`src/rtl/cmos_dvp_capture_pkg.sv`:
```
// Shared types and helpers for the OV5640 DVP capture path.
// Holds the capture state encoding, the RGB565 field layout and the saturating counter helper.
package cmos_dvp_capture_pkg;

  typedef enum logic [1:0] {
    WAIT_CFG = 2'd0,
    SKIP     = 2'd1,
    ACTIVE   = 2'd2
  } cap_state_e;

  localparam int FRAME_SKIP_DEFAULT = 10;

  localparam int R_MSB = 15;
  localparam int R_LSB = 11;
  localparam int G_MSB = 10;
  localparam int G_LSB = 5;
  localparam int B_MSB = 4;
  localparam int B_LSB = 0;

  // The high byte carries R and the top of G; the low byte carries the rest of G and B.
  function automatic logic [15:0] pack_rgb565(input logic [7:0] hi, input logic [7:0] lo);
    logic [15:0] p;
    p = '0;
    p[R_MSB:R_LSB] = hi[7:3];
    p[G_MSB:G_LSB] = {hi[2:0], lo[7:5]};
    p[B_MSB:B_LSB] = lo[4:0];
    return p;
  endfunction

  function automatic logic [15:0] sat_inc16(input logic [15:0] v);
    return (v == 16'hFFFF) ? v : v + 16'd1;
  endfunction

endpackage

```
`src/rtl/cmos_dvp_capture_sync2.sv`:
```
// Generic two-flop synchronizer with synchronous active-low reset.
// Brings a slow level signal into the clk_i domain.
module cmos_sync2 #(
  parameter int WIDTH = 1
) (
  input  logic             clk_i,
  input  logic             rst_n,
  input  logic [WIDTH-1:0] d,
  output logic [WIDTH-1:0] q
);

  logic [WIDTH-1:0] meta;

  always_ff @(posedge clk_i) begin
    if (!rst_n) begin
      meta <= '0;
      q    <= '0;
    end else begin
      meta <= d;
      q    <= meta;
    end
  end

endmodule

```
`src/rtl/cmos_dvp_capture.sv`:
```
// OV5640 DVP capture: skips settling frames, packs byte pairs into RGB565 pixels,
// flags start-of-frame / end-of-line, and checks line/frame geometry.
module cmos_dvp_capture
  import cmos_dvp_capture_pkg::*;
#(
  parameter int FRAME_SKIP = FRAME_SKIP_DEFAULT,
  parameter bit BYTE_SWAP  = 1'b0
) (
  input  logic        clk_i,
  input  logic        rst_n,
  input  logic        cfg_done,
  input  logic        cmos_vsync,
  input  logic        cmos_href,
  input  logic [7:0]  cmos_data,
  input  logic [15:0] CAM_HSIZE,
  input  logic [15:0] CAM_VSIZE,
  output logic [15:0] pix_data,
  output logic        pix_vld,
  output logic        pix_sof,
  output logic        pix_eol,
  output logic [15:0] frame_cnt,
  output logic        line_err,
  output logic        frame_err,
  output logic        cap_busy
);

  cap_state_e  state;
  logic        cfg_s;
  logic        vs_r, vs_rr, href_r, href_rr;
  logic [7:0]  d_r;
  logic [7:0]  first_byte;
  logic        phase;
  logic        sof_pending;
  logic [7:0]  skip_cnt;
  logic [15:0] line_cnt;
  logic [15:0] hcnt;

  logic        vs_rise, href_fall, pix_en;
  logic [15:0] line_cnt_upd;
  logic [15:0] hsize_m1;
  logic [15:0] px;

  cmos_sync2 #(.WIDTH(1)) u_cfg_sync (
    .clk_i (clk_i),
    .rst_n (rst_n),
    .d     (cfg_done),
    .q     (cfg_s)
  );

  always_ff @(posedge clk_i) begin
    if (!rst_n) begin
      vs_r    <= 1'b0;
      vs_rr   <= 1'b0;
      href_r  <= 1'b0;
      href_rr <= 1'b0;
      d_r     <= '0;
    end else begin
      vs_r    <= cmos_vsync;
      vs_rr   <= vs_r;
      href_r  <= cmos_href;
      href_rr <= href_r;
      d_r     <= cmos_data;
    end
  end

  // A line only counts if it ran while vsync was low; gating on vs_rr keeps a
  // line that ends exactly on a vsync rise.
  assign vs_rise      = vs_r & ~vs_rr;
  assign href_fall    = href_rr & ~href_r & ~vs_rr;
  assign pix_en       = href_r & ~vs_r;
  assign line_cnt_upd = href_fall ? sat_inc16(line_cnt) : line_cnt;
  assign hsize_m1     = CAM_HSIZE - 16'd1;
  assign px           = BYTE_SWAP ? pack_rgb565(d_r, first_byte) : pack_rgb565(first_byte, d_r);

  always_ff @(posedge clk_i) begin
    if (!rst_n) begin
      state       <= WAIT_CFG;
      skip_cnt    <= '0;
      line_cnt    <= '0;
      hcnt        <= '0;
      phase       <= 1'b0;
      first_byte  <= '0;
      sof_pending <= 1'b0;
      pix_data    <= '0;
      pix_vld     <= 1'b0;
      pix_sof     <= 1'b0;
      pix_eol     <= 1'b0;
      frame_cnt   <= '0;
      line_err    <= 1'b0;
      frame_err   <= 1'b0;
      cap_busy    <= 1'b0;
    end else begin
      pix_vld <= 1'b0;
      pix_sof <= 1'b0;
      pix_eol <= 1'b0;
      case (state)
        WAIT_CFG: begin
          cap_busy <= 1'b0;
          if (cfg_s) begin
            state    <= SKIP;
            skip_cnt <= '0;
          end
        end
        SKIP: begin
          if (!cfg_s) begin
            state    <= WAIT_CFG;
            cap_busy <= 1'b0;
          end else if (vs_rise) begin
            if (skip_cnt == 8'(FRAME_SKIP)) begin
              state       <= ACTIVE;
              cap_busy    <= 1'b1;
              frame_cnt   <= frame_cnt + 16'd1;
              line_cnt    <= '0;
              sof_pending <= 1'b1;
              hcnt        <= '0;
              phase       <= 1'b0;
            end else begin
              skip_cnt <= skip_cnt + 8'd1;
            end
          end
        end
        ACTIVE: begin
          if (!cfg_s) begin
            state    <= WAIT_CFG;
            cap_busy <= 1'b0;
            phase    <= 1'b0;
            hcnt     <= '0;
          end else begin
            if (href_fall) begin
              if (phase || (hcnt != CAM_HSIZE)) line_err <= 1'b1;
              hcnt  <= '0;
              phase <= 1'b0;
            end else if (pix_en) begin
              if (!phase) begin
                first_byte <= d_r;
                phase      <= 1'b1;
              end else begin
                pix_data    <= px;
                pix_vld     <= 1'b1;
                pix_sof     <= sof_pending;
                pix_eol     <= (hcnt == hsize_m1);
                sof_pending <= 1'b0;
                hcnt        <= sat_inc16(hcnt);
                phase       <= 1'b0;
              end
            end
            line_cnt <= line_cnt_upd;
            // Frame check sees the line that may have closed on this same edge.
            if (vs_rise) begin
              if (line_cnt_upd != CAM_VSIZE) frame_err <= 1'b1;
              frame_cnt   <= frame_cnt + 16'd1;
              line_cnt    <= '0;
              sof_pending <= 1'b1;
              hcnt        <= '0;
              phase       <= 1'b0;
            end
          end
        end
        default: begin
          state    <= WAIT_CFG;
          cap_busy <= 1'b0;
        end
      endcase
    end
  end

endmodule

```
`config.mk`:
```
export PLATFORM = ihp-sg13g2
export DESIGN_NAME = cmos_dvp_capture
export DESIGN_NICKNAME = d
export VERILOG_FILES = /design/src/rtl/cmos_dvp_capture_pkg.sv /design/src/rtl/cmos_dvp_capture_sync2.sv /design/src/rtl/cmos_dvp_capture.sv
export SDC_FILE = /design/constraint.sdc
export NUM_CORES = 1
export LEC_CHECK = 0
export BUFFER_PORTS_ARGS = -buffer_cell sg13g2_buf_2
export CORE_MARGIN = 35
export CORE_UTILIZATION = 40
export CTS_CLUSTER_SIZE = 8
export DETAILED_ROUTE_END_ITERATION = 12
export GPL_TIMING_DRIVEN = 0
export SLEW_MARGIN = 20
export SYNTH_ARGS = -nofsm -noshare
export SYNTH_HDL_FRONTEND = slang
export SYNTH_SLANG_ARGS = --single-unit
```
`constraint.sdc`:
```
create_clock -name clk_i -period 4.8 [get_ports clk_i]
set_input_delay 0.96 -clock clk_i [delete_from_list [all_inputs] [get_ports clk_i]]
set_output_delay 0.96 -clock clk_i [all_outputs]
set_load 0.05 [all_outputs]
```
=== Word level (Yosys, flattened, before mapping) ===
Index checks and enable logic that the tools add are counted.

* $add $sub $neg: 5
* Multiply operators: 0
* Div/mod/pow operators: 0
* Order comparisons: 0
* Equal/unequal tests: 24
* Shift operators: 0
* Muxes and demuxes: 54
* Bitwise gates (word level): 13
* Reductions and logical operators: 18

{| class="wikitable"
|+ Operator list
! kind !! count
|-
| two-way mux 16 bit || 18
|-
| case mux 16 bit (2 select lines) || 3
|-
| adder 16 x 1 -> 16 bit (second input constant) || 3
|-
| == test 16 bit (second input constant) || 2
|-
| two-way mux 8 bit || 4
|-
| inequality test 16 bit || 2
|-
| AND reduction 5 bit || 5
|-
| two-way mux 1 bit || 19
|-
| == test 16 bit || 1
|-
| case mux 8 bit (2 select lines) || 1
|-
| subtractor 16 x 1 -> 16 bit (second input constant) || 1
|-
| inequality test 3 bit (second input constant) || 5
|-
| inequality test 5 bit (second input constant) || 3
|-
| AND reduction 4 bit || 3
|-
| two-way mux 2 bit || 5
|-
| inequality test 2 bit (second input constant) || 5
|-
| NOT 1 bit || 9
|-
| adder 8 x 1 -> 8 bit (second input constant) || 1
|-
| == test 8 x 4 -> 1 bit (second input constant) || 1
|-
| AND reduction 8 bit || 1
|-
| AND reduction 7 bit || 1
|-
| inequality test 2 x 1 -> 1 bit (second input constant) || 3
|-
| case mux 1 bit (2 select lines) || 3
|-
| case mux 2 bit (3 select lines) || 1
|-
| other kinds (10) || 14
|}

* Bits in registers: 104
* Latch bits: 0
* Bits in writable memories: 0
* Memory bits (read-only): 0
* Input port bits: 45
* Output and inout port bits: 38
* Memories kept: 0

=== Depth between registers and ports, before layout ===
Gate-level depths: netlist of the first run.

* Depth in word-level cells: 8
* Mapped depth: 12

=== Hierarchy ===
Synthesis of the first run repeated with hierarchy kept, for this count alone.

* Cells, all modules: 743
* Area, all modules: 11314.1 µm²

{| class="wikitable"
|+ By module, submodules not included
! module !! times used !! cells each !! area an instance (µm²) !! sequential area each (µm²)
|-
| cmos_dvp_capture || 1 || 738 || 11190.8 || 4996.9
|-
| cmos_sync2 || 1 || 5 || 123.4 || 98.0
|}

=== Worst setup path after synthesis of the first run ===
No wires, ideal clock.

* Path kind: input-to-reg
* Start: in CAM_HSIZE[0]
* End: reg pix_eol
* Library setup time: 0.117 ns
* Arrival: 2.009 ns
* Data required time: 4.683 ns
* Path slack: 2.674 ns
* Stages on the path: 7
* Buffers on the path: 0
* Cell sequence: nor4_2 > nand3b_1 > nor3_1 > nor2b_1 > mux2_1 > mux2_1 > and3_1

* Word-level cells in the longest chain between the ends: 2

{| class="wikitable"
|+ Ends and longest elaborated chain
! what !! RTL line !! text
|-
| start, declared || cmos_dvp_capture.sv:15 || <nowiki>input logic [15:0] CAM_HSIZE,</nowiki>
|-
| subtractor 16 x 1 -> 16 bit || cmos_dvp_capture.sv:72 || <nowiki>assign hsize_m1 = CAM_HSIZE - 16'd1;</nowiki>
|-
| == test 16 bit || cmos_dvp_capture.sv:141 || <nowiki>pix_eol <= (hcnt == hsize_m1);</nowiki>
|-
| end signal, assigned || cmos_dvp_capture.sv:141 ||
|-
| end, declared || cmos_dvp_capture.sv:20 || <nowiki>output logic pix_eol,</nowiki>
|}

Every way passes these cells.
A chain may end at the register's enable or synchronous reset.

=== Worst setup path after layout of the first run ===
* Start: reg line_cnt[5]
* End: reg frame_err

* Word-level cells in the longest chain between the ends: 5
* Elaborated cells between the ends (all ways): 6
* Those cells by class: 1 x add/sub; 2 x eq/ne; 2 x mux; 1 x reduce/logical

{| class="wikitable"
|+ Ends and longest elaborated chain
! what !! RTL line !! text
|-
| start, declared || cmos_dvp_capture.sv:35 || <nowiki>logic [15:0] line_cnt;</nowiki>
|-
| start signal, assigned || cmos_dvp_capture.sv:147 || <nowiki>line_cnt <= line_cnt_upd;</nowiki>
|-
| adder 16 x 1 -> 16 bit or == test 16 bit (tied branches) || cmos_dvp_capture_pkg.sv:31 || <nowiki>return (v == 16'hFFFF) ? v : v + 16'd1;</nowiki>
|-
| two-way mux 16 bit || cmos_dvp_capture_pkg.sv:31 ||
|-
| two-way mux 16 bit (*) || cmos_dvp_capture.sv:71 || <nowiki>assign line_cnt_upd = href_fall ? sat_inc16(line_cnt) : line_cnt;</nowiki>
|-
| inequality test 16 bit (*) || cmos_dvp_capture.sv:150 || <nowiki>if (line_cnt_upd != CAM_VSIZE) frame_err <= 1'b1;</nowiki>
|-
| AND reduction 4 bit (no source line) (*) || -- ||
|-
| end signal, assigned || cmos_dvp_capture.sv:90 || <nowiki>frame_err <= 1'b0;</nowiki>
|-
| end signal, assigned || cmos_dvp_capture.sv:150 ||
|-
| end, declared || cmos_dvp_capture.sv:23 || <nowiki>output logic frame_err,</nowiki>
|}

Mark *: on every way between the ends. The rest lies on a longest branch, timed or not.

==> flow_summary.toml, run 1 <==
[status]
status = "finished, violations left"
violations = "max-fanout violations"

[min_path]
holdPathEnd = "u_cfg_sync.q"
min_path_type = "reg2reg"
min_from = "u_cfg_sync.meta"
worstHoldPathCells = 1

[sta]
setup_viol = 0
fin_setup_tns_ps = 0
finalWorstSetupSlack_ps = 2650
fmax_ghz = 0.465
skew_ps = 10.3
rsz0062_at_grt = "false"
fin_crit_ps = 2150
slew_headroom_pct = 81.3
slew_viol_final = 0
min_period_over_period_pct = 44.8
hold_viol_final = 0
worst_slew_pin_slew_ps = 470
drv_fanout = 1

[worst_setup_path]
rrSetupSlack_ps = 2650
r2r_end = "frame_err"
r2r-start = "line_cnt[5]"
crit_required_ps = 4970
r2r_cells = 12
cp-start-kind = "register"
worstPathArrival_ps = 2320
cp-end-kind = "register"
worst-setup-path-type = "reg2reg"
cp_max_fo = 8

[layout]
stdcell_area_mm2 = 0.0143
antennaDiodeCount = 0
drive_gt1_share_pct = 13.3
fillCellCount = 1716
utilization_pct = 50.1
nNetsFinal = 1072
area_growth_pct = 21.5

[floorplanning]
row_count = 44
coreArea_mm2 = 0.0285
nWellTaps = 0
die_w_um = 241
start_util_pct = 41.2
die-height_um = 241
die_area_mm2 = 0.0583
ios = 83

[yosys]
syn_area_per_cell_um2 = 14.9
synth.distinct_cells = 35
ys_seq_elements = 104
synthesis.area_mm2 = 0.0118
ys_seq_area_share_pct = 43.4
synth_cells = 790
ys_warn_count = 1
synth-main-ff-cell = "dfrbpq_1"

[global_route]
antenna_found_initial = 0
grt_max_degree = 17
grt_pass1_wl_um = 39700
overflow = 0
grt_pass1_vias = 6012
grt.total_usage_pct = 5.87

[cts]
hold_buffers = 0
postCtsSetupBuffers = 0
clockBufferDepth = 2
clk_latency_ps = 300
numCtsBuffers = 17
htree_levels = 4
clockRootBuffer = "buf_8"
cts_resized = 0
cts_sinks = 104
cts_tree = "done"
clkTransAtPathRegs_ps = 30

[power_and_ir_drop]
swShare_pct = 14.9
pwr-share-clk_pct = 37.6
combPwrFrac_pct = 3.6
p_leak_nw = 948
p_sw_uw = 299
vdd_ir_drop_max_v = 0.00469
pwr-share-seq_pct = 58.8
internal-power_mw = 1.71
power_density_mw_per_mm2 = 141
power.total_mw = 2.01

[routing]
routedWlPerCell_um = 24.9
drtIter0Drc = 176
metal3WireLength_um = 11600
wl_metal2_um = 13700
ant_nets = 0
remaining_drc_errors = 0
routed_wl_um = 25700
drtPass1Iterations = 4
num_vias = 5902
avgViaCountPerCell = 5.71
dr_wl_metal4_um = 483

[placed_design]
dpl.hpwl_um = 21100
io_buffers = 81
place_congestion = 0.504
place_area_mm2 = 0.0135
pre_cts_ws_ps = 2390

[run]
maxCapViolCount = 0
-- synthesized netlist by cell type (5+ instances only) --
cell / n / area share, %
a22oi_1: 18 / 1.7
and2_1: 31 / 2.4
nor4_2: 5 / 0.93
a221oi_1: 9 / 1.1
buf_4: 9 / 1.1
nand2_1: 67 / 4.1
and3_1: 9 / 0.97
nor2b_1: 17 / 1.3
mux2_1: 9 / 1.4
nor4_1: 12 / 1.1
and4_1: 6 / 0.74
nor2_1: 77 / 4.8
buf_1: 37 / 2.3
xnor2_1: 20 / 2.5
nor3_1: 26 / 2.0
a21o_1: 8 / 0.86
nand3b_1: 15 / 1.6
xor2_1: 27 / 3.3
o21ai_1: 73 / 5.6
dfrbpq_1: 104 / 43
or4_1: 7 / 0.86
a21oi_1: 66 / 5.1
nand3_1: 24 / 1.9
inv_1: 32 / 1.5
nand4_1: 24 / 2.2
buf_2: 14 / 1.1
nand2b_1: 25 / 1.9
-- logic make-up after synthesis --
kind of cell | Yosys count | share of synthesized area, %
AOI/OAI and AO/OA | 175 | 14.5
muxes | 9 | 1.39
and+or+nand+nor | 358 | 28.1
xor gates and xnor gates | 47 | 5.81
buffers and inverters | 96 | 6.76
DFF | 104 | 43.4
other | 1 | 0.0618
-- routing by layer --
| metal | global-route usage, % | share of wire (%) | up-vias |
|---|---|---|---|
| Metal1 | - | - | 3183 |
| Metal2 | 14.2 | 53 | 2611 |
| Metal3 | 9.74 | 45 | 106 |
| Metal4 | 0 | 1.9 | 2 |
| Metal5 | 0 | 0.082 | - |
-- state kept, by name, indices dropped and copies added, names as in the netlist --
name	cells
state	2
u_cfg_sync.q	1
first_byte	8
line_cnt	16
pix_sof	1
cap_busy	1
hcnt	16
pix_eol	1
vs_r	1
skip_cnt	8
vs_rr	1
u_cfg_sync.meta	1
phase	1
pix_data	16
d_r	8
frame_err	1
pix_vld	1
frame_cnt	16
sof_pending	1
href_rr	1
href_r	1
line_err	1
-- metrics by stage --
| stage | std cells | hold slack [ps] |
|---|---|---|
| after CTS | 1033 | 271 |
| after detailed placement | 1008 | 259 |
| after global routing | 1033 | 279 |
| final | 1033 | 265 |
| after floorplan | 893 | 249 |
| after global placement | 974 | 255 |
-- layout by cell type (no fill, tap or decap) --
master / n
a21o_1: 8
a21oi_1: 66
a21oi_2: 1
a221oi_1: 9
a22oi_1: 18
and2_1: 31
and3_1: 9
and4_1: 6
buf_1: 71
buf_16: 16
buf_2: 95
buf_4: 9
buf_8: 5
dfrbpq_1: 104
inv_1: 40
mux2_1: 9
nand2_1: 67
nand2_2: 1
nand2b_1: 25
nand3_1: 24
nand3b_1: 15
nand4_1: 24
nor2_1: 77
nor2_2: 3
nor2b_1: 17
nor3_1: 26
nor3_2: 2
nor4_1: 12
nor4_2: 5
o21ai_1: 73
or2_1: 4
or3_1: 3
or4_1: 7
tiehi: 104
xnor2_1: 20
xor2_1: 27
-- how the worst max path moves through the flow --
stage	start	end	slack, ps	cells past startpoint
after detailed placement	CAM_HSIZE[0]	pix_eol	2390	8
after floorplan	CAM_HSIZE[0]	pix_eol	2670	7
after global placement	CAM_HSIZE[0]	pix_eol	2390	8
final	line_cnt[5]	frame_err	2650	12
after CTS	line_cnt[5]	frame_err	2590	11
after global routing	line_cnt[5]	frame_err	2460	12
-- worst max-delay path, cell delays in order, from the launching register on --
cell and delay [ps]:
dfrbpq_1 190, buf_8 70, buf_1 140, nand4_1 230, buf_4 140, buf_1 160, nor4_2 310, nand2_2 130
buf_4 110, buf_1 160, a21o_1 140, a221oi_1 150, a21oi_1 90
-- power groups by stage --
stage | Sequential (mW) | Clock (mW) | Combinational [mW]
global route | 1.18 | 0.802 | 0.0823
finish | 1.18 | 0.757 | 0.0724
global placement | 1.19 | 0 | 0.0688
floorplan | 1.19 | 0 | 0.0406
detailed placement | 1.19 | 0 | 0.0717
CTS | 1.18 | 0.772 | 0.0719
-- area by class of cell --
class	instances	area, um^2	share of cell area [%]
flip-flops and latches	104	5090	35.7
multi-input cells	589	5860	41.0
plain buffers	64	621	4.35
inverters	32	174	1.22
clock buffers	17	749	5.25
repair buffers	115	982	6.88
tie cells	104	755	5.29
clock inverters	8	43.5	0.305
No activity file was read; power rests on OpenSTA's default activity.
==> run 2, diff against run 1 <==
==> constraint.sdc (replaced) <==
create_clock -name clk_i -period 2 [get_ports clk_i]
set_input_delay 0.4 -clock clk_i [delete_from_list [all_inputs] [get_ports clk_i]]
set_output_delay 0.4 -clock clk_i [all_outputs]
set_load 0.05 [all_outputs]
==> flow_summary.toml, run 2 (same netlist as run 1, synthesis figures left out) <==
[sta]
skew_ps = 10.2
slew_headroom_pct = 81.3
slew_viol_final = 0
hold_viol_final = 0
setup_viol = 0
rsz0062_at_grt = "true"
min_period_over_period_pct = 94.5
finalWorstSetupSlack_ps = 111
fmax_ghz = 0.529
whs_ps = 250
drv_fanout = 1
fin_crit_ps = 1890
worst_slew_pin_slew_ps = 470

[routing]
routed_wl_um = 25900
drtPass1Iterations = 4
drtIter0Drc = 197
num_vias = 5945
remaining_drc_errors = 0
routedWlPerCell_um = 24.8
ant_nets = 0
avgViaCountPerCell = 5.69

[layout]
multi_input_area_mm2 = 0.00587
fillCellCount = 1706
final_cell_mix = "104 x dfrbpq_1, 104 x tiehi, 103 x buf_2, 76 x nor2_1"
area_growth_pct = 22.4
final_cell_count_no_fill = 1044
seqCellArea_mm2 = 0.00509
drive_gt1_share_pct = 14.2
nNetsFinal = 1083
antennaDiodeCount = 0

[floorplanning]
die_area_mm2 = 0.0583
ios = 83
nWellTaps = 0
row_count = 44
start_util_pct = 41.2
die_w_um = 241
die-height_um = 241
coreArea_mm2 = 0.0285

[worst_setup_path]
slowest_stage = "and4_1"
worstPathArrival_ps = 2060
crit_chain = "buf_4 > buf_2 > and4_1 > buf_2 > nand3_1 > buf_4 > buf_2 > mux2_1 > nor4_1 > and4_1 > and4_1 > a21oi_1"
cp-end-kind = "register"
crit_required_ps = 2170
cp-start-kind = "register"
rrSetupSlack_ps = 110
crit_path_max_incr_delay_ps = 200
cp_max_fo = 8
crit_buf_inv = 5
cp_top_family = "simple AND/OR/NAND/NOR gates"
worst-setup-path-type = "reg2reg"

[placed_design]
dp_cells = 1008
place_congestion = 0.504
dpl.hpwl_um = 21100
pre_cts_ws_ps = -175
io_buffers = 81

[cts]
clockBufferDepth = 2
hold_buffers = 0
clk_latency_ps = 300
htree_levels = 4
numCtsBuffers = 17
clkTransAtPathRegs_ps = 30
clockRootBuffer = "buf_8"
cts_sinks = 104
cts_tree = "done"

[global_route]
antenna_found_initial = 0
overflow = 0
grt.total_usage_pct = 5.87
grt_pass1_vias = 6019
grt_max_degree = 17
grt_pass1_wl_um = 39800

[status]
status = "finished, violations left"
violations = "max-fanout violations"

[power_and_ir_drop]
p_leak_nw = 943
vdd_ir_drop_max_v = 0.0110
power_density_mw_per_mm2 = 335

[run]
maxCapViolCount = 0

[min_path]
min_path_type = "in2reg"
run 2: cell count changes in the layout (fill, tap and decap cells not counted), sizes merged:
| cell | change |
|---|---|
| buf | +11 |
run 2: final cells by class:
class	instances	share of cell area, %
Multi-Input combinational cell	589	40.8
Sequential cell	104	35.4
Timing Repair Buffer	126	7.53
Tie cell	104	5.25
Clock buffer	17	5.21
Buffer	64	4.31
Inverter	32	1.21
Clock inverter	8	0.303
run 2: power breakdown:
part           total [mW]  internal [mW]  switching, mW
clock                1.81           1.21          0.605
sequential           2.83           2.83        0.00533
combinational       0.174         0.0649          0.109
run 2: routing by layer:
layer / track usage (%) / wire length (um)
Metal2: 14.2 / 13900
Metal3: 9.74 / 11700
Metal4: 0 / 331
Metal5: 0 / 0
run 2: final timing paths:
check,to,from,cells after the start
worst max-delay path,frame_err,line_cnt[1],12
worst min-delay path,d_r[1],cmos_data[1],2
worst max register to register,frame_err,line_cnt[1],12
worst min register to register,u_cfg_sync.q,u_cfg_sync.meta,1
run 2: what timing repair did:
item                       in CTS  in global routing
resized for setup               3                  7
pin swaps                       2                  4
setup endpoints to repair       7                 13
setup buffers                   4                  7
run 2: worst reg2reg max path: stages, from the launching register on:
cell	delay, ps
dfrbpq_1	170
buf_4	80
buf_2	120
and4_1	170
buf_2	110
nand3_1	100
buf_4	120
buf_2	130
mux2_1	150
nor4_1	170
and4_1	200
and4_1	190
a21oi_1	70
run 2: through the flow:
stage	TNS [ps]	utilization (%)	area (um^2)	power, mW
floorplan	0	-	12500	2.96
global placement	0	46.4	13200	3.02
detailed placement	-288	47.3	13500	3.03
CTS	0	50.2	14300	4.86
global route	-5.75	50.5	14400	4.96
finish	0	50.5	14400	4.82
